===== src/rtl/regfile_writeback_if.sv =====
// Write-back bus: ALU results, load issue/response, decode hazard query, register-file write port.
// WB_BYPASS_EN adds the decode forwarding outputs.
interface regfile_writeback_if #(
  parameter int XLEN = 32
);
  logic            alu_wr_en_i;
  logic [4:0]      alu_rd_i;
  logic [XLEN-1:0] alu_data_i;
  logic            ld_issue_i;
  logic [4:0]      ld_rd_i;
  logic            ld_rsp_valid_i;
  logic [4:0]      ld_rsp_rd_i;
  logic [XLEN-1:0] ld_rsp_data_i;
  logic            ld_rsp_ready_o;
  logic [4:0]      dec_rs1_i;
  logic [4:0]      dec_rs2_i;
  logic [4:0]      dec_rd_i;
  logic            stall_o;
  logic            wr_en_o;
  logic [4:0]      rd_addr_o;
  logic [XLEN-1:0] wr_data_o;
`ifdef WB_BYPASS_EN
  logic            fwd1_hit_o;
  logic [XLEN-1:0] fwd1_data_o;
  logic            fwd2_hit_o;
  logic [XLEN-1:0] fwd2_data_o;
`endif

  modport master (
    output alu_wr_en_i, alu_rd_i, alu_data_i,
    output ld_issue_i, ld_rd_i,
    output ld_rsp_valid_i, ld_rsp_rd_i, ld_rsp_data_i,
    output dec_rs1_i, dec_rs2_i, dec_rd_i,
    input  ld_rsp_ready_o, stall_o, wr_en_o, rd_addr_o, wr_data_o
`ifdef WB_BYPASS_EN
    , input fwd1_hit_o, fwd1_data_o, fwd2_hit_o, fwd2_data_o
`endif
  );

  modport slave (
    input  alu_wr_en_i, alu_rd_i, alu_data_i,
    input  ld_issue_i, ld_rd_i,
    input  ld_rsp_valid_i, ld_rsp_rd_i, ld_rsp_data_i,
    input  dec_rs1_i, dec_rs2_i, dec_rd_i,
    output ld_rsp_ready_o, stall_o, wr_en_o, rd_addr_o, wr_data_o
`ifdef WB_BYPASS_EN
    , output fwd1_hit_o, fwd1_data_o, fwd2_hit_o, fwd2_data_o
`endif
  );
endinterface


===== src/rtl/regfile_writeback.sv =====
// Register-file write port: ALU > queued load > direct load, 1-cycle registered output, pending-load scoreboard.
// Backpressure: ld_rsp_ready_o drops when the load queue is full or in reset; WB_BYPASS_EN adds forwarding.
module regfile_writeback #(
  parameter int XLEN     = 32,
  parameter int LQ_DEPTH = 2
) (
  input logic               clk,
  input logic               reset,
  regfile_writeback_if.slave wb
);
  localparam int PW = (LQ_DEPTH > 1) ? $clog2(LQ_DEPTH) : 1;
  localparam int CW = $clog2(LQ_DEPTH + 1);
  localparam logic [CW-1:0] DEPTH_C  = CW'(LQ_DEPTH);
  localparam logic [PW-1:0] PTR_LAST = PW'(LQ_DEPTH - 1);

  logic [4:0]      lq_rd_q   [LQ_DEPTH];
  logic [4:0]      lq_rd_d   [LQ_DEPTH];
  logic [XLEN-1:0] lq_data_q [LQ_DEPTH];
  logic [XLEN-1:0] lq_data_d [LQ_DEPTH];
  logic [PW-1:0]   head_q, head_d, tail_q, tail_d;
  logic [CW-1:0]   count_q, count_d;
  logic [31:0]     busy_q, busy_d;
  logic            wr_en_q, wr_en_d;
  logic [4:0]      rd_addr_q, rd_addr_d;
  logic [XLEN-1:0] wr_data_q, wr_data_d;

  logic            rsp_rdy, rsp_acc, push, pop, ld_sel, sel_vld;
  logic [4:0]      sel_rd;
  logic [XLEN-1:0] sel_data;

  assign rsp_rdy = !reset && (count_q < DEPTH_C);
  assign rsp_acc = wb.ld_rsp_valid_i && rsp_rdy;

  always_comb begin
    push     = 1'b0;
    pop      = 1'b0;
    ld_sel   = 1'b0;
    sel_vld  = 1'b0;
    sel_rd   = '0;
    sel_data = '0;
    if (wb.alu_wr_en_i) begin
      sel_vld  = 1'b1;
      sel_rd   = wb.alu_rd_i;
      sel_data = wb.alu_data_i;
      push     = rsp_acc;
    end else if (count_q != '0) begin
      sel_vld  = 1'b1;
      ld_sel   = 1'b1;
      pop      = 1'b1;
      sel_rd   = lq_rd_q[head_q];
      sel_data = lq_data_q[head_q];
      push     = rsp_acc;
    end else if (rsp_acc) begin
      // Empty queue: the response bypasses storage and goes straight out.
      sel_vld  = 1'b1;
      ld_sel   = 1'b1;
      sel_rd   = wb.ld_rsp_rd_i;
      sel_data = wb.ld_rsp_data_i;
    end
    wr_en_d   = sel_vld && (sel_rd != 5'd0);
    rd_addr_d = wr_en_d ? sel_rd : 5'd0;
    wr_data_d = wr_en_d ? sel_data : '0;
  end

  always_comb begin
    lq_rd_d   = lq_rd_q;
    lq_data_d = lq_data_q;
    head_d    = head_q;
    tail_d    = tail_q;
    if (push) begin
      lq_rd_d[tail_q]   = wb.ld_rsp_rd_i;
      lq_data_d[tail_q] = wb.ld_rsp_data_i;
      tail_d = (tail_q == PTR_LAST) ? '0 : tail_q + 1'b1;
    end
    if (pop) begin
      head_d = (head_q == PTR_LAST) ? '0 : head_q + 1'b1;
    end
    count_d = count_q + CW'(push) - CW'(pop);
  end

  // A new issue to r overrides the clear of an older load to r in the same cycle.
  always_comb begin
    busy_d = busy_q;
    if (ld_sel && (sel_rd != 5'd0)) busy_d[sel_rd] = 1'b0;
    if (wb.ld_issue_i && (wb.ld_rd_i != 5'd0)) busy_d[wb.ld_rd_i] = 1'b1;
    busy_d[0] = 1'b0;
  end

  always_ff @(posedge clk) begin
    if (reset) begin
      head_q    <= '0;
      tail_q    <= '0;
      count_q   <= '0;
      busy_q    <= '0;
      wr_en_q   <= 1'b0;
      rd_addr_q <= 5'd0;
      wr_data_q <= '0;
    end else begin
      head_q    <= head_d;
      tail_q    <= tail_d;
      count_q   <= count_d;
      busy_q    <= busy_d;
      wr_en_q   <= wr_en_d;
      rd_addr_q <= rd_addr_d;
      wr_data_q <= wr_data_d;
    end
  end

  always_ff @(posedge clk) begin
    lq_rd_q   <= lq_rd_d;
    lq_data_q <= lq_data_d;
  end

  assign wb.ld_rsp_ready_o = rsp_rdy;
  assign wb.wr_en_o        = wr_en_q;
  assign wb.rd_addr_o      = rd_addr_q;
  assign wb.wr_data_o      = wr_data_q;

`ifdef WB_BYPASS_EN
  assign wb.fwd1_hit_o  = wr_en_q && (rd_addr_q != 5'd0) && (rd_addr_q == wb.dec_rs1_i);
  assign wb.fwd1_data_o = wr_data_q;
  assign wb.fwd2_hit_o  = wr_en_q && (rd_addr_q != 5'd0) && (rd_addr_q == wb.dec_rs2_i);
  assign wb.fwd2_data_o = wr_data_q;
  assign wb.stall_o = busy_q[wb.dec_rs1_i] | busy_q[wb.dec_rs2_i] | busy_q[wb.dec_rd_i];
`else
  // Without forwarding, a source being written this cycle is not yet readable.
  assign wb.stall_o = busy_q[wb.dec_rs1_i] | busy_q[wb.dec_rs2_i] | busy_q[wb.dec_rd_i]
                    | (wr_en_q && (rd_addr_q != 5'd0) &&
                       ((rd_addr_q == wb.dec_rs1_i) || (rd_addr_q == wb.dec_rs2_i)));
`endif
endmodule


===== src/flat_wrapper.sv =====
// flat-port wrapper written by rule: the top's interface ports become plain ports
module regfile_writeback_flat 
#(
  parameter int XLEN     = 32,
  parameter int LQ_DEPTH = 2
)
  (clk, reset, wb_alu_wr_en_i, wb_alu_rd_i, wb_alu_data_i, wb_ld_issue_i, wb_ld_rd_i, wb_ld_rsp_valid_i, wb_ld_rsp_rd_i, wb_ld_rsp_data_i, wb_dec_rs1_i, wb_dec_rs2_i, wb_dec_rd_i, wb_ld_rsp_ready_o, wb_stall_o, wb_wr_en_o, wb_rd_addr_o, wb_wr_data_o);
  regfile_writeback_if #(.XLEN(XLEN)) wb_i ();
  input logic clk;
  input logic reset;
  input wire logic [$bits(wb_i.alu_wr_en_i)-1:0] wb_alu_wr_en_i;
  input wire logic [$bits(wb_i.alu_rd_i)-1:0] wb_alu_rd_i;
  input wire logic [$bits(wb_i.alu_data_i)-1:0] wb_alu_data_i;
  input wire logic [$bits(wb_i.ld_issue_i)-1:0] wb_ld_issue_i;
  input wire logic [$bits(wb_i.ld_rd_i)-1:0] wb_ld_rd_i;
  input wire logic [$bits(wb_i.ld_rsp_valid_i)-1:0] wb_ld_rsp_valid_i;
  input wire logic [$bits(wb_i.ld_rsp_rd_i)-1:0] wb_ld_rsp_rd_i;
  input wire logic [$bits(wb_i.ld_rsp_data_i)-1:0] wb_ld_rsp_data_i;
  input wire logic [$bits(wb_i.dec_rs1_i)-1:0] wb_dec_rs1_i;
  input wire logic [$bits(wb_i.dec_rs2_i)-1:0] wb_dec_rs2_i;
  input wire logic [$bits(wb_i.dec_rd_i)-1:0] wb_dec_rd_i;
  output wire logic [$bits(wb_i.ld_rsp_ready_o)-1:0] wb_ld_rsp_ready_o;
  output wire logic [$bits(wb_i.stall_o)-1:0] wb_stall_o;
  output wire logic [$bits(wb_i.wr_en_o)-1:0] wb_wr_en_o;
  output wire logic [$bits(wb_i.rd_addr_o)-1:0] wb_rd_addr_o;
  output wire logic [$bits(wb_i.wr_data_o)-1:0] wb_wr_data_o;
  assign wb_i.alu_wr_en_i = wb_alu_wr_en_i;
  assign wb_i.alu_rd_i = wb_alu_rd_i;
  assign wb_i.alu_data_i = wb_alu_data_i;
  assign wb_i.ld_issue_i = wb_ld_issue_i;
  assign wb_i.ld_rd_i = wb_ld_rd_i;
  assign wb_i.ld_rsp_valid_i = wb_ld_rsp_valid_i;
  assign wb_i.ld_rsp_rd_i = wb_ld_rsp_rd_i;
  assign wb_i.ld_rsp_data_i = wb_ld_rsp_data_i;
  assign wb_i.dec_rs1_i = wb_dec_rs1_i;
  assign wb_i.dec_rs2_i = wb_dec_rs2_i;
  assign wb_i.dec_rd_i = wb_dec_rd_i;
  assign wb_ld_rsp_ready_o = wb_i.ld_rsp_ready_o;
  assign wb_stall_o = wb_i.stall_o;
  assign wb_wr_en_o = wb_i.wr_en_o;
  assign wb_rd_addr_o = wb_i.rd_addr_o;
  assign wb_wr_data_o = wb_i.wr_data_o;
  regfile_writeback #(.XLEN(XLEN), .LQ_DEPTH(LQ_DEPTH)) u_core (.clk(clk), .reset(reset), .wb(wb_i));
endmodule

===== config.mk =====
export PLATFORM = asap7
export DESIGN_NAME = regfile_writeback_flat
export DESIGN_NICKNAME = d
export VERILOG_FILES = /design/src/rtl/regfile_writeback_if.sv /design/src/rtl/regfile_writeback.sv /design/src/flat_wrapper.sv
export SDC_FILE = /design/constraint.sdc
export NUM_CORES = 1
export LEC_CHECK = 0
export BUFFER_PORTS_ARGS = -buffer_cell BUFx2_ASAP7_75t_R
export CORE_UTILIZATION = 52
export CORNER = BC
export DETAILED_ROUTE_END_ITERATION = 8
export PLACE_DENSITY = 0.78
export SYNTH_ARGS = -nofsm -noshare
export SYNTH_HDL_FRONTEND = slang
export SYNTH_SLANG_ARGS = --single-unit
export TNS_END_PERCENT = 20

===== constraint.sdc =====
# times in ps, capacitances in fF
create_clock -name clk -period 210 [get_ports clk]
set_input_delay 10.5 -clock clk [delete_from_list [all_inputs] [get_ports clk]]
set_output_delay 10.5 -clock clk [all_outputs]
set_load 0.5 [all_outputs]

==> metrics.txt, run 1 <==
Post-synth top flop=DFFHQNx1; Syn Inst Count=932; largest net degree at the start of global routing=37; count leader, synth=DFFHQNx1; final wirelength=3.07 mm; Max Clock Freq=3850 MHz; main combinational cell family by area after synthesis=compound AO/OA/AOI/OAI gates; critical path endpoint=wb_stall_o; Hold Path Class=input pin to flop; worst-path cell chain=XNOR2x2 -> AO221x1 -> OR3x1 -> AOI211x1 -> OR5x1 -> OR4x1 -> BUFx3; synthesized area per cell=0.122 um2; share of cells above drive strength 1=48.5%; area taken by multi-input logic gates=61.8 um2; r2r startpoint=u_core.head_q$_SDFFE_PP0P_; reg-to-reg setup timing slack=-15 ps; drt pass-1 iters=6; Initial Util=52.8%; unrepaired setup endpoints after global routing=true; synth unique cells=33; Crit Path Max Fanout=4; XOR/XNOR share of the synthesized area=1.41%; Max Slew Vio Count=0; compound-cell area share of the yosys netlist=26.2%; failing checks=setup timing; Max Cap Viol=0; Worst-path clk slew=12 ps; M3 routed WL=1.63 mm; CTS buffer count=17; synth warn=1; I/O pins=139; critical path arrival=249 ps; ant diodes=0; syn nets=1031; Clk Latency, worst-skew pair=63 ps; Chip Height=16.8 um; clk_skew=5.41 ps; Tot Pwr=3.70 mW; Clock Sinks=147; vias in the first global route=9870; VDD IR max=0.0116 V; final-report setup violation count=61; CP max stage delay=49 ps; drt drc=0; Hold Crit Start=wb_ld_issue_i; Die W=16.8 um; core area=215 um2; cells on worst reg2reg path=7; # rows=54; TritonCTS clock tree=done; Final min period=260 ps; synthesis-stage register bit count=147; slowest stage cell, crit path=DFFHQNx1; register area=42.9 um2; H-Tree Depth=4; CP Depth=7; Area contributors post-synth=DFFHQNx1 38%, AO21x1 9.9%, NOR2x1 9.1%; Die ar.=281 um2; Yosys top cell by area=DFFHQNx1; simple-gate share of the synthesized area=25.4%; CP startpoint kind=flop; Nets=1438; Max Root-Sink Buffers=2; Slew headroom=66.8%; dpl ws=-19.8 ps; M2 WL=1.00 mm; Hold Fails Final Rpt=0; Setup TNS Final=-611 ps; adder and majority gate portion of the synthesized area=0%; DR vias=10300; Tot GR Track Use=13.0%; CP top delay family=simple AND/OR/NAND/NOR gates; Layout area overhead=37.5%; number of fill cells=858; antenna-violating nets left=0; Overflow after GRT=0; async set or reset register ratio after synthesis=0%; Port Buffers=138; CP Class=flop to primary output; Final Cell Area=156 um2; Worst-Margin Slew=106 ps; Crit. Startpoint=u_core.wb.rd_addr_o[4]$_SDFF_PP0_; Synth top cells by count=147 x DFFHQNx1, 128 x AO21x1, 125 x INVx1, 118 x NOR2x1, 74 x NAND2x1; worst path required time=200 ps; DP HPWL=1.87 mm; pwr/cell area=23700 nW/um2; RR Endpoint=u_core.wb.wr_data_o[5]$_SDFF_PP0_; Crit. End Element=primary output; crit share post-route=124%; first-pass GRT wire length=4.75 mm; synthesized cell area=113 um2; Root Buffer=BUFx4; register area share after synthesis=37.8%; wire length on M4=334 um; drt via density=7.05; routed length per instance=2.10 um; leakage=99.9 nW; drt initial violations=254; Synth top area share=37.8%; CP Buf/Inv Count=1; Area after DPL=129 um2; outcome=complete, but fails checks; RePlAce Congestion=0.546; worst setup margin=-49.6 ps
==> state kept, by name (all words and copies together) (netlist names) <==
name                 cells
u_core.busy_q           31
u_core.tail_q            1
u_core.head_q            1
u_core.wb.rd_addr_o      5
u_core.lq_rd_q          10
u_core.count_q           2
u_core.wb.wr_en_o        1
u_core.wb.wr_data_o     32
u_core.lq_data_q        64
==> repair_timing <==
item	4_1_cts	5_1_grt
hold buffers	229	3
gates cloned	2	0
endpoints found under the hold margin	140	3
pin swaps	39	18
resized for setup	24	16
setup buffers	12	1
endpoints found under the setup margin	129	90
==> layout by cell type (no fill, tap or decap), types with 11 or more instances in the layout <==
cell	n
INVx1	124
OR3x1	16
OA211x2	40
BUFx6f	22
DFFHQNx1	142
OA21x2	11
BUFx3	60
AO21x1	127
AO32x1	18
NOR2x1	115
BUFx10	16
BUFx2	369
NAND2x1	74
AND2x4	20
AOI21x1	14
AND3x1	17
AO222x2	33
OR4x1	14
AND2x2	33
==> cell families after synthesis <==
kind of cell           Yosys count
AND/OR/NAND/NOR                318
AO/OA/AOI/OAI                  266
buffers and inverters          191
flip-flops                     147
XOR/XNOR                        10
==> tightest hold or removal path, cell delays in order <==
cell	delay, ps
BUFx2	10
BUFx2	17
AND3x1	20
AO32x1	17
==> worst min-delay path by stage <==
stage	endpoint	slack, ps	cells past startpoint
finish	u_core.busy_q[24]$_SDFF_PP0_	0.7	4
global route	u_core.lq_rd_q[0]$_DFFE_PP_	0.4	5
CTS	u_core.lq_data_q[46]$_DFFE_PP_	0.08	5
detailed placement	u_core.lq_data_q[41]$_DFFE_PP_	29	2
global placement	u_core.lq_data_q[41]$_DFFE_PP_	28	2
floorplan	u_core.lq_rd_q[5]$_DFFE_PP_	14	2
==> area by class of cell <==
| class | count | share of cell area [%] |
|---|---|---|
| timing repair buffer | 453 | 23.0 |
| multi-input combinational | 594 | 39.6 |
| inverter | 126 | 3.55 |
| sequential | 147 | 27.5 |
| tap | 108 | 2.02 |
| clock inverter | 8 | 0.953 |
| clock buffer | 23 | 3.30 |
==> stage by stage <==
step / util (%) / cells / hold slack (ps)
2_1_floorplan: - / 932 / 13.6
3_3_place_gp: 60.2 / 1181 / 28.3
3_5_place_dp: 60.2 / 1181 / 28.6
4_1_cts: 72.1 / 1455 / 0.0841
5_1_grt: 72.6 / 1459 / 0.387
6_report: 72.6 / 1459 / 0.672
==> power breakdown <==
group	switching (mW)	internal [mW]	total, mW
registers	0.155	1.37	1.53
clock network	0.480	0.725	1.20
logic	0.413	0.558	0.971
total	1.05	2.66	3.70
==> routing by layer <==
layer,track usage (%),share of wire [%]
M2,25.9,33
M4,3.99,11
M5,3.30,3.3
M3,29.5,53
M7,0,0
M6,0,0
(Power assumes the default switching activity.)
==> run 2, diff against run 1 <==
--- a/config.mk
+++ b/config.mk
@@ -6,6 +6,7 @@
 export NUM_CORES = 1
 export LEC_CHECK = 0
 export BUFFER_PORTS_ARGS = -buffer_cell BUFx2_ASAP7_75t_R
+export CORE_ASPECT_RATIO = 1.4
 export CORE_UTILIZATION = 52
 export CORNER = BC
 export DETAILED_ROUTE_END_ITERATION = 8
==> constraint.sdc (replaced) <==
# times in ps, capacitances in fF
create_clock -name clk -period 210 [get_ports clk]
set_input_delay 10.5 -clock clk [delete_from_list [all_inputs] [get_ports clk]]
set_output_delay 10.5 -clock clk [all_outputs]
set_load 10 [all_outputs]
==> run 2 against run 1 <==
The flow still finishes with violations (setup timing); die area up 0.29%; register-to-register slack about the same; sequential cell count unchanged; critical endpoint unchanged.
==> metrics.txt, run 2 (same netlist as run 1, synthesis figures left out) <==
outcome=complete, but fails checks (unchanged); failing checks=setup timing (unchanged); vias in the first global route=10100 (was 9870); drt pass-1 iters=4 (was 6); DP HPWL=1.96 mm (was 1.87 mm); final-report setup violation count=77 (was 61); Max Root-Sink Buffers=2 (unchanged); Hold Path Class=input pin to flop (unchanged); unrepaired setup endpoints after global routing=true (unchanged); Worst-path clk slew=13 ps (was 12 ps); core area=215 um2 (about the same); RePlAce Congestion=0.629 (was 0.546); Max Cap Viol=0 (unchanged); Die W=14.5 um (was 16.8 um); TritonCTS clock tree=done (unchanged); first-pass GRT wire length=4.95 mm (was 4.75 mm); Layout area overhead=37.9% (was 37.5%); Root Buffer=BUFx4 (unchanged); worst path required time=200 ps (about the same); Tot Pwr=3.75 mW (was 3.70 mW); Hold Crit Start=wb_alu_rd_i[0] (was wb_ld_issue_i); Max Clock Freq=3730 MHz (was 3850 MHz); Final min period=268 ps (was 260 ps); worst hold endpoint=u_core.wb.rd_addr_o[0]$_SDFF_PP0_ (was u_core.busy_q[24]$_SDFF_PP0_); worst setup margin=-58.3 ps (was -49.6 ps); Max Slew Vio Count=0 (unchanged); Overflow after GRT=0 (unchanged); ant diodes=0 (unchanged); Final Non-Filler Cells=1479 (was 1459); Layout Utilization=72.9% (was 72.6%); leakage=101 nW (was 99.9 nW); CTS buffer count=17 (unchanged); Biggest register=u_core.lq_data_q (unchanged); DR vias=10400 (was 10300); Clock Sinks=147 (unchanged); Tot GR Track Use=13.7% (was 13.0%); final wirelength=3.19 mm (was 3.07 mm); # rows=64 (was 54); Slew headroom=69.5% (was 66.8%); critical path arrival=258 ps (was 249 ps); CP startpoint kind=flop (unchanged); pwr/cell area=23900 nW/um2 (was 23700 nW/um2); r2r startpoint=u_core.count_q[1]$_SDFF_PP0_ (was u_core.head_q$_SDFFE_PP0P_); Die ar.=282 um2 (was 281 um2); Nets=1437 (was 1438); commonest non-fill, non-tap cells in the layout=369 x BUFx2, 143 x DFFHQNx1, 127 x AO21x1 (was 369 x BUFx2, 142 x DFFHQNx1, 127 x AO21x1); cell total after placement=1204 (was 1181); clk_skew=5.12 ps (was 5.41 ps); crit share post-route=128% (was 124%); reg-to-reg setup timing slack=-16 ps (was -15 ps); routed length per instance=2.16 um (was 2.10 um); VDD IR max=0.00752 V (was 0.0116 V); share of cells above drive strength 1=48.6% (was 48.5%); Setup TNS Final=-675 ps (was -611 ps); Crit. End Element=primary output (unchanged); number of fill cells=915 (was 858); Crit Path Max Fanout=4 (unchanged); CP Class=flop to primary output (unchanged); H-Tree Depth=4 (unchanged); worst hold stages=4 (unchanged); I/O pins=139 (unchanged); Hold Fails Final Rpt=0 (unchanged); Initial Util=52.9% (was 52.8%); drt initial violations=180 (was 254); Worst-Margin Slew=97.4 ps (was 106 ps); Port Buffers=138 (unchanged); Clk Latency, worst-skew pair=63 ps (about the same); Final Cell Area=157 um2 (was 156 um2); drt drc=0 (unchanged); antenna-violating nets left=0 (unchanged); Area after DPL=131 um2 (was 129 um2); RR Endpoint=u_core.wb.wr_data_o[23]$_SDFF_PP0_ (was u_core.wb.wr_data_o[5]$_SDFF_PP0_); largest net degree at the start of global routing=37 (unchanged); max FFs per register=64 (unchanged); most common cell after layout, fill and taps aside=BUFx2 (unchanged); cells on worst reg2reg path=7 (unchanged); Chip Height=19.5 um (was 16.8 um); drt via density=7.01 (was 7.05)
run 2: per-layer routing:
metal | up-vias | part of all wire [%] | GRT usage, % | routed length (um)
M5 | 2 | 5.3 | 5.47 | 168
M2 | 5464 | 29 | 24.4 | 937
M1 | 4009 | - | - | -
M3 | 747 | 56 | 32.2 | 1780
M4 | 137 | 9.3 | 3.60 | 298
M7 | - | 0.13 | 0 | 4
M6 | 2 | 0 | 0 | 0
run 2: worst max path at each step:
stage	startpoint	depth (start not counted)	end	slack [ps]
after floorplan	u_core.count_q[1]$_SDFF_PP0_	8	u_core.busy_q[26]$_SDFF_PP0_	-19
after global placement	u_core.head_q$_SDFFE_PP0P_	8	u_core.busy_q[26]$_SDFF_PP0_	-11
after detailed placement	u_core.head_q$_SDFFE_PP0P_	8	u_core.busy_q[26]$_SDFF_PP0_	-12
after CTS	u_core.busy_q[7]$_SDFF_PP0_	7	wb_stall_o	-59
after global routing	u_core.busy_q[31]$_SDFF_PP0_	7	wb_stall_o	-64
final	u_core.busy_q[13]$_SDFF_PP0_	7	wb_stall_o	-58
run 2: cell type report:
class	instances	area (um2)	area share, %
Sequential cell	147	42.9	27.4
Tap cell	128	3.73	2.38
Clock inverter	8	0.685	0.438
Multi-Input combinational cell	594	62.3	39.8
Inverter	126	5.54	3.54
Clock buffer	24	5.10	3.26
Timing Repair Buffer	452	36.2	23.2
run 2: stage by stage:
stage               hold slack [ps]  worst slack (ps)
global route                 0.0443             -64.0
CTS                           0.252             -59.0
global placement               26.4             -10.8
detailed placement             26.2             -11.9
finish                         2.67             -58.3
floorplan                      13.6             -18.6
run 2: worst max-delay path, stage by stage, from the launching register on:
cell	delay (ps)
DFFHQNx1	50
NAND2x1	9
OA21x2	13
AO32x1	21
OA211x2	22
OR5x1	31
OR4x1	29
BUFx6f	18
run 2: power by group:
| group | switching (mW) | leakage, nW | internal, mW |
|---|---|---|---|
| Clock | 0.446 | 5.39 | 0.703 |
| Sequential | 0.154 | 23.5 | 1.37 |
| Combinational | 0.508 | 71.7 | 0.563 |
| Total | 1.11 | 101 | 2.64 |
run 2: timing repair:
item	4_1_cts	5_1_grt
gates cloned	3	0
hold buffers	229	2
pin swaps	25	32
hold endpoints to repair	140	2
endpoints found under the setup margin	90	98
setup buffers	7	3
gates resized for setup	31	21
==> run 3, diff against run 2 <==
--- a/config.mk
+++ b/config.mk
@@ -5,12 +5,14 @@
 export SDC_FILE = /design/constraint.sdc
 export NUM_CORES = 1
 export LEC_CHECK = 0
+export ABC_AREA = 1
 export BUFFER_PORTS_ARGS = -buffer_cell BUFx2_ASAP7_75t_R
 export CORE_ASPECT_RATIO = 1.4
-export CORE_UTILIZATION = 52
+export CORE_UTILIZATION = 53
 export CORNER = BC
 export DETAILED_ROUTE_END_ITERATION = 8
-export PLACE_DENSITY = 0.78
+export PLACE_DENSITY = 0.79
+export SLEW_MARGIN = 20
 export SYNTH_ARGS = -nofsm -noshare
 export SYNTH_HDL_FRONTEND = slang
 export SYNTH_SLANG_ARGS = --single-unit
==> constraint.sdc (replaced) <==
# times in ps, capacitances in fF
create_clock -name clk -period 210 [get_ports clk]
set_input_delay 52.5 -clock clk [delete_from_list [all_inputs] [get_ports clk]]
set_output_delay 52.5 -clock clk [all_outputs]
set_load 10 [all_outputs]
==> run 3 against run 2 <==
The flow still finishes with violations (setup timing); total power grew 11%; sequential cell count unchanged; global-route usage shrank 2.8 points; utilization fell by 5.5 points; clock-buffer cell count grew 1; largest cell class unchanged; largest power group unchanged; highest routed layer is now M5.
==> metrics.txt, run 3 <==
outcome=complete, but fails checks (unchanged); failing checks=setup timing (unchanged); worst path required time=158 ps (was 200 ps); core area=234 um2 (was 215 um2); Net Sw Power=1.30 mW (was 1.11 mW); Syn Inst Count=1049 (was 932); worst-path cell chain=XOR2x2 -> AND3x1 -> AND3x1 -> OAI21x1 -> OAI21x1 -> NOR2x1 -> NAND2x2 -> BUFx6f (was NAND2x1 -> OA21x2 -> AO32x1 -> OA211x2 -> OR5x1 -> OR4x1 -> BUFx6f); top layer in use=M5 (was M7); H-Tree Depth=4 (unchanged); CP startpoint kind=flop (unchanged); Tot GR Track Use=10.9% (was 13.7%); Crit. End Element=primary output (unchanged); drt pass-1 iters=4 (unchanged); Die ar.=304 um2 (was 282 um2); max FFs per register=64 (unchanged); worst setup margin=-74.9 ps (was -58.3 ps); slowest stage cell, crit path=DFFHQNx1 (unchanged); unrepaired setup endpoints after global routing=true (unchanged); Chip Height=20.2 um (was 19.5 um); Slew headroom=61.6% (was 69.5%); Clk Latency, worst-skew pair=63 ps (about the same); wire length on M4=191 um (was 298 um); Overflow after GRT=0 (unchanged); VDD IR max=0.00979 V (was 0.00752 V); async set or reset register ratio after synthesis=0% (unchanged); critical path arrival=232 ps (was 258 ps); first-pass GRT wire length=4.29 mm (was 4.95 mm); Crit Path Max Fanout=3 (was 4); leakage=102 nW (was 101 nW); logic gate share of total power=32.1% (was 28.6%); Max Slew Vio Count=0 (unchanged); final-report setup violation count=67 (was 77); CP top delay family=simple AND/OR/NAND/NOR gates (unchanged); drt drc=0 (unchanged); TritonCTS clock tree=done (unchanged); routed length per instance=1.88 um (was 2.16 um); Hold Crit Start=wb_ld_rsp_data_i[2] (was wb_alu_rd_i[0]); M2 WL=879 um (was 937 um); DP HPWL=2.09 mm (was 1.96 mm); synth unique cells=31 (was 33); commonest non-fill, non-tap cells in the layout=146 x AO21x1, 144 x DFFHQNx1, 136 x NOR2x1 (was 369 x BUFx2, 143 x DFFHQNx1, 127 x AO21x1); Layout area overhead=25.7% (was 37.9%); Setup TNS Final=-583 ps (was -675 ps); CP Class=flop to primary output (unchanged); Biggest register=u_core.lq_data_q (unchanged); synthesized area per cell=0.120 um2 (was 0.122 um2); Nets=1391 (was 1437); RePlAce Congestion=0.630 (was 0.629); Port Buffers=138 (unchanged); Die W=15.0 um (was 14.5 um); clk_skew=4.17 ps (was 5.12 ps); # rows=67 (was 64); Hold Fails Final Rpt=0 (unchanged); Max Cap Viol=0 (unchanged); Int Pwr=2.87 mW (was 2.64 mW); RR Endpoint=u_core.wb.wr_data_o[14]$_SDFF_PP0_ (was u_core.wb.wr_data_o[23]$_SDFF_PP0_); largest net degree at the start of global routing=34 (was 37); drt via density=6.51 (was 7.01); pwr/cell area=26400 nW/um2 (was 23900 nW/um2); Clk pwr share=27.9% (was 30.7%); CTS buffer count=17 (unchanged); r2r startpoint=u_core.head_q$_SDFFE_PP0P_ (was u_core.count_q[1]$_SDFF_PP0_); worst hold stages=2 (was 4); cells on worst reg2reg path=11 (was 7); reg-to-reg setup timing slack=-15 ps (was -16 ps); Clock Sinks=147 (unchanged); vias in the first global route=9207 (was 10100); share of cells above drive strength 1=34.7% (was 48.6%); Synth top area share=34.1% (was 37.8%); M3 routed WL=1.49 mm (was 1.78 mm); register area share after synthesis=34.1% (was 37.8%); count leader, synth=DFFHQNx1 (unchanged); Post-synth top flop=DFFHQNx1 (unchanged); Hold Path Class=input pin to flop (unchanged); CP Buf/Inv Count=1 (unchanged); I/O pins=139 (unchanged); Net Sw Frac=31.2% (was 29.6%); Max Root-Sink Buffers=2 (unchanged); Final min period=285 ps (was 268 ps); crit share post-route=136% (was 128%); cts-stage hold buffer count=0 (was 229); Worst-path clk slew=14 ps (was 13 ps); Area contributors post-synth=DFFHQNx1 34%, AO21x1 10%, NOR2x1 10% (was DFFHQNx1 38%, AO21x1 9.9%, NOR2x1 9.1%); synth warn=1 (unchanged); synthesized cell area=126 um2 (was 113 um2); worst hold endpoint=u_core.lq_data_q[2]$_DFFE_PP_ (was u_core.wb.rd_addr_o[0]$_SDFF_PP0_); Tot Pwr=4.18 mW (was 3.75 mW); final wirelength=2.70 mm (was 3.19 mm); Initial Util=53.7% (was 52.9%); Worst-Margin Slew=123 ps (was 97.4 ps); synthesis-stage register bit count=147 (unchanged); most common cell after layout, fill and taps aside=AO21x1 (was BUFx2); DR vias=9374 (was 10400); drt initial violations=169 (was 180); syn nets=1148 (was 1031); Root Buffer=BUFx4 (unchanged); CP max stage delay=46 ps (was 50 ps); Flop pwr share=40.0% (was 40.7%); Max Clock Freq=3510 MHz (was 3730 MHz); ant diodes=0 (unchanged); Synth top cells by count=147 x DFFHQNx1, 146 x AO21x1, 146 x NOR2x1, 141 x INVx1, 85 x NAND2x1 (was 147 x DFFHQNx1, 128 x AO21x1, 125 x INVx1, 118 x NOR2x1, 74 x NAND2x1); antenna-violating nets left=0 (unchanged); Yosys top cell by area=DFFHQNx1 (unchanged)
[run 3: worst max-delay path by stage]
stage	start	end	slack [ps]	depth (start not counted)
floorplan	reset	u_core.busy_q[23]$_SDFF_PP0_	-32	12
global placement	wb_dec_rs1_i[0]	wb_stall_o	-54	13
detailed placement	wb_dec_rs1_i[0]	wb_stall_o	-55	13
CTS	u_core.wb.rd_addr_o[4]$_SDFF_PP0_	wb_stall_o	-77	8
global route	u_core.wb.rd_addr_o[4]$_SDFF_PP0_	wb_stall_o	-84	8
finish	u_core.wb.rd_addr_o[4]$_SDFF_PP0_	wb_stall_o	-75	8
[run 3: what timing repair did]
item	4_1_cts	5_1_grt
pin swaps	29	16
cloned	1	2
resized for setup	34	35
setup buffers	11	9
endpoints found under the setup margin	52	76
[run 3: per-stage QoR]
step	util (%)	worst slack [ps]	area, um2	hold WS (ps)	instances
4_1_cts	66.5	-77.3	156	3.53	1429
2_1_floorplan	-	-31.8	126	44.2	1049
5_1_grt	67.4	-83.7	158	1.67	1439
3_5_place_dp	63.0	-55.0	148	45.5	1385
6_report	67.4	-74.9	158	4.39	1439
3_3_place_gp	63.0	-54.3	148	45.2	1385
[run 3: cell type report]
cell class / count / area, um2
Timing Repair Buffer: 287 / 26.2
Multi-Input combinational cell: 691 / 72.2
Tap cell: 134 / 3.91
Clock buffer: 25 / 5.25
Inverter: 148 / 6.94
Sequential cell: 147 / 42.9
Clock inverter: 7 / 0.642
Fill cell: 1176 / 76.3
[run 3: cell families (layout without fill, tap and decap cells)]
kind of cell / count (synthesis) / in the layout / share of synthesized area [%]
flops: 147 / 147 / 34.1
compound gates: 342 / 342 / 28.6
buf+inv: 211 / 467 / 9.50
simple gates: 338 / 338 / 26.4
xor+xnor: 11 / 11 / 1.40
[run 3: power groups by stage]
stage	logic [mW]	clock network, mW	registers [mW]
after floorplan	1.02	0	1.69
after global placement	1.24	0	1.70
after detailed placement	1.25	0	1.70
after CTS	1.30	1.17	1.67
after global routing	1.40	1.20	1.68
final	1.34	1.16	1.67
[run 3: per-layer routing]
layer,vias up,global-route usage [%]
M1,3897,-
M7,-,0
M6,0,0
M3,401,25.1
M5,0,4.23
M2,4970,20.4
M4,106,2.79
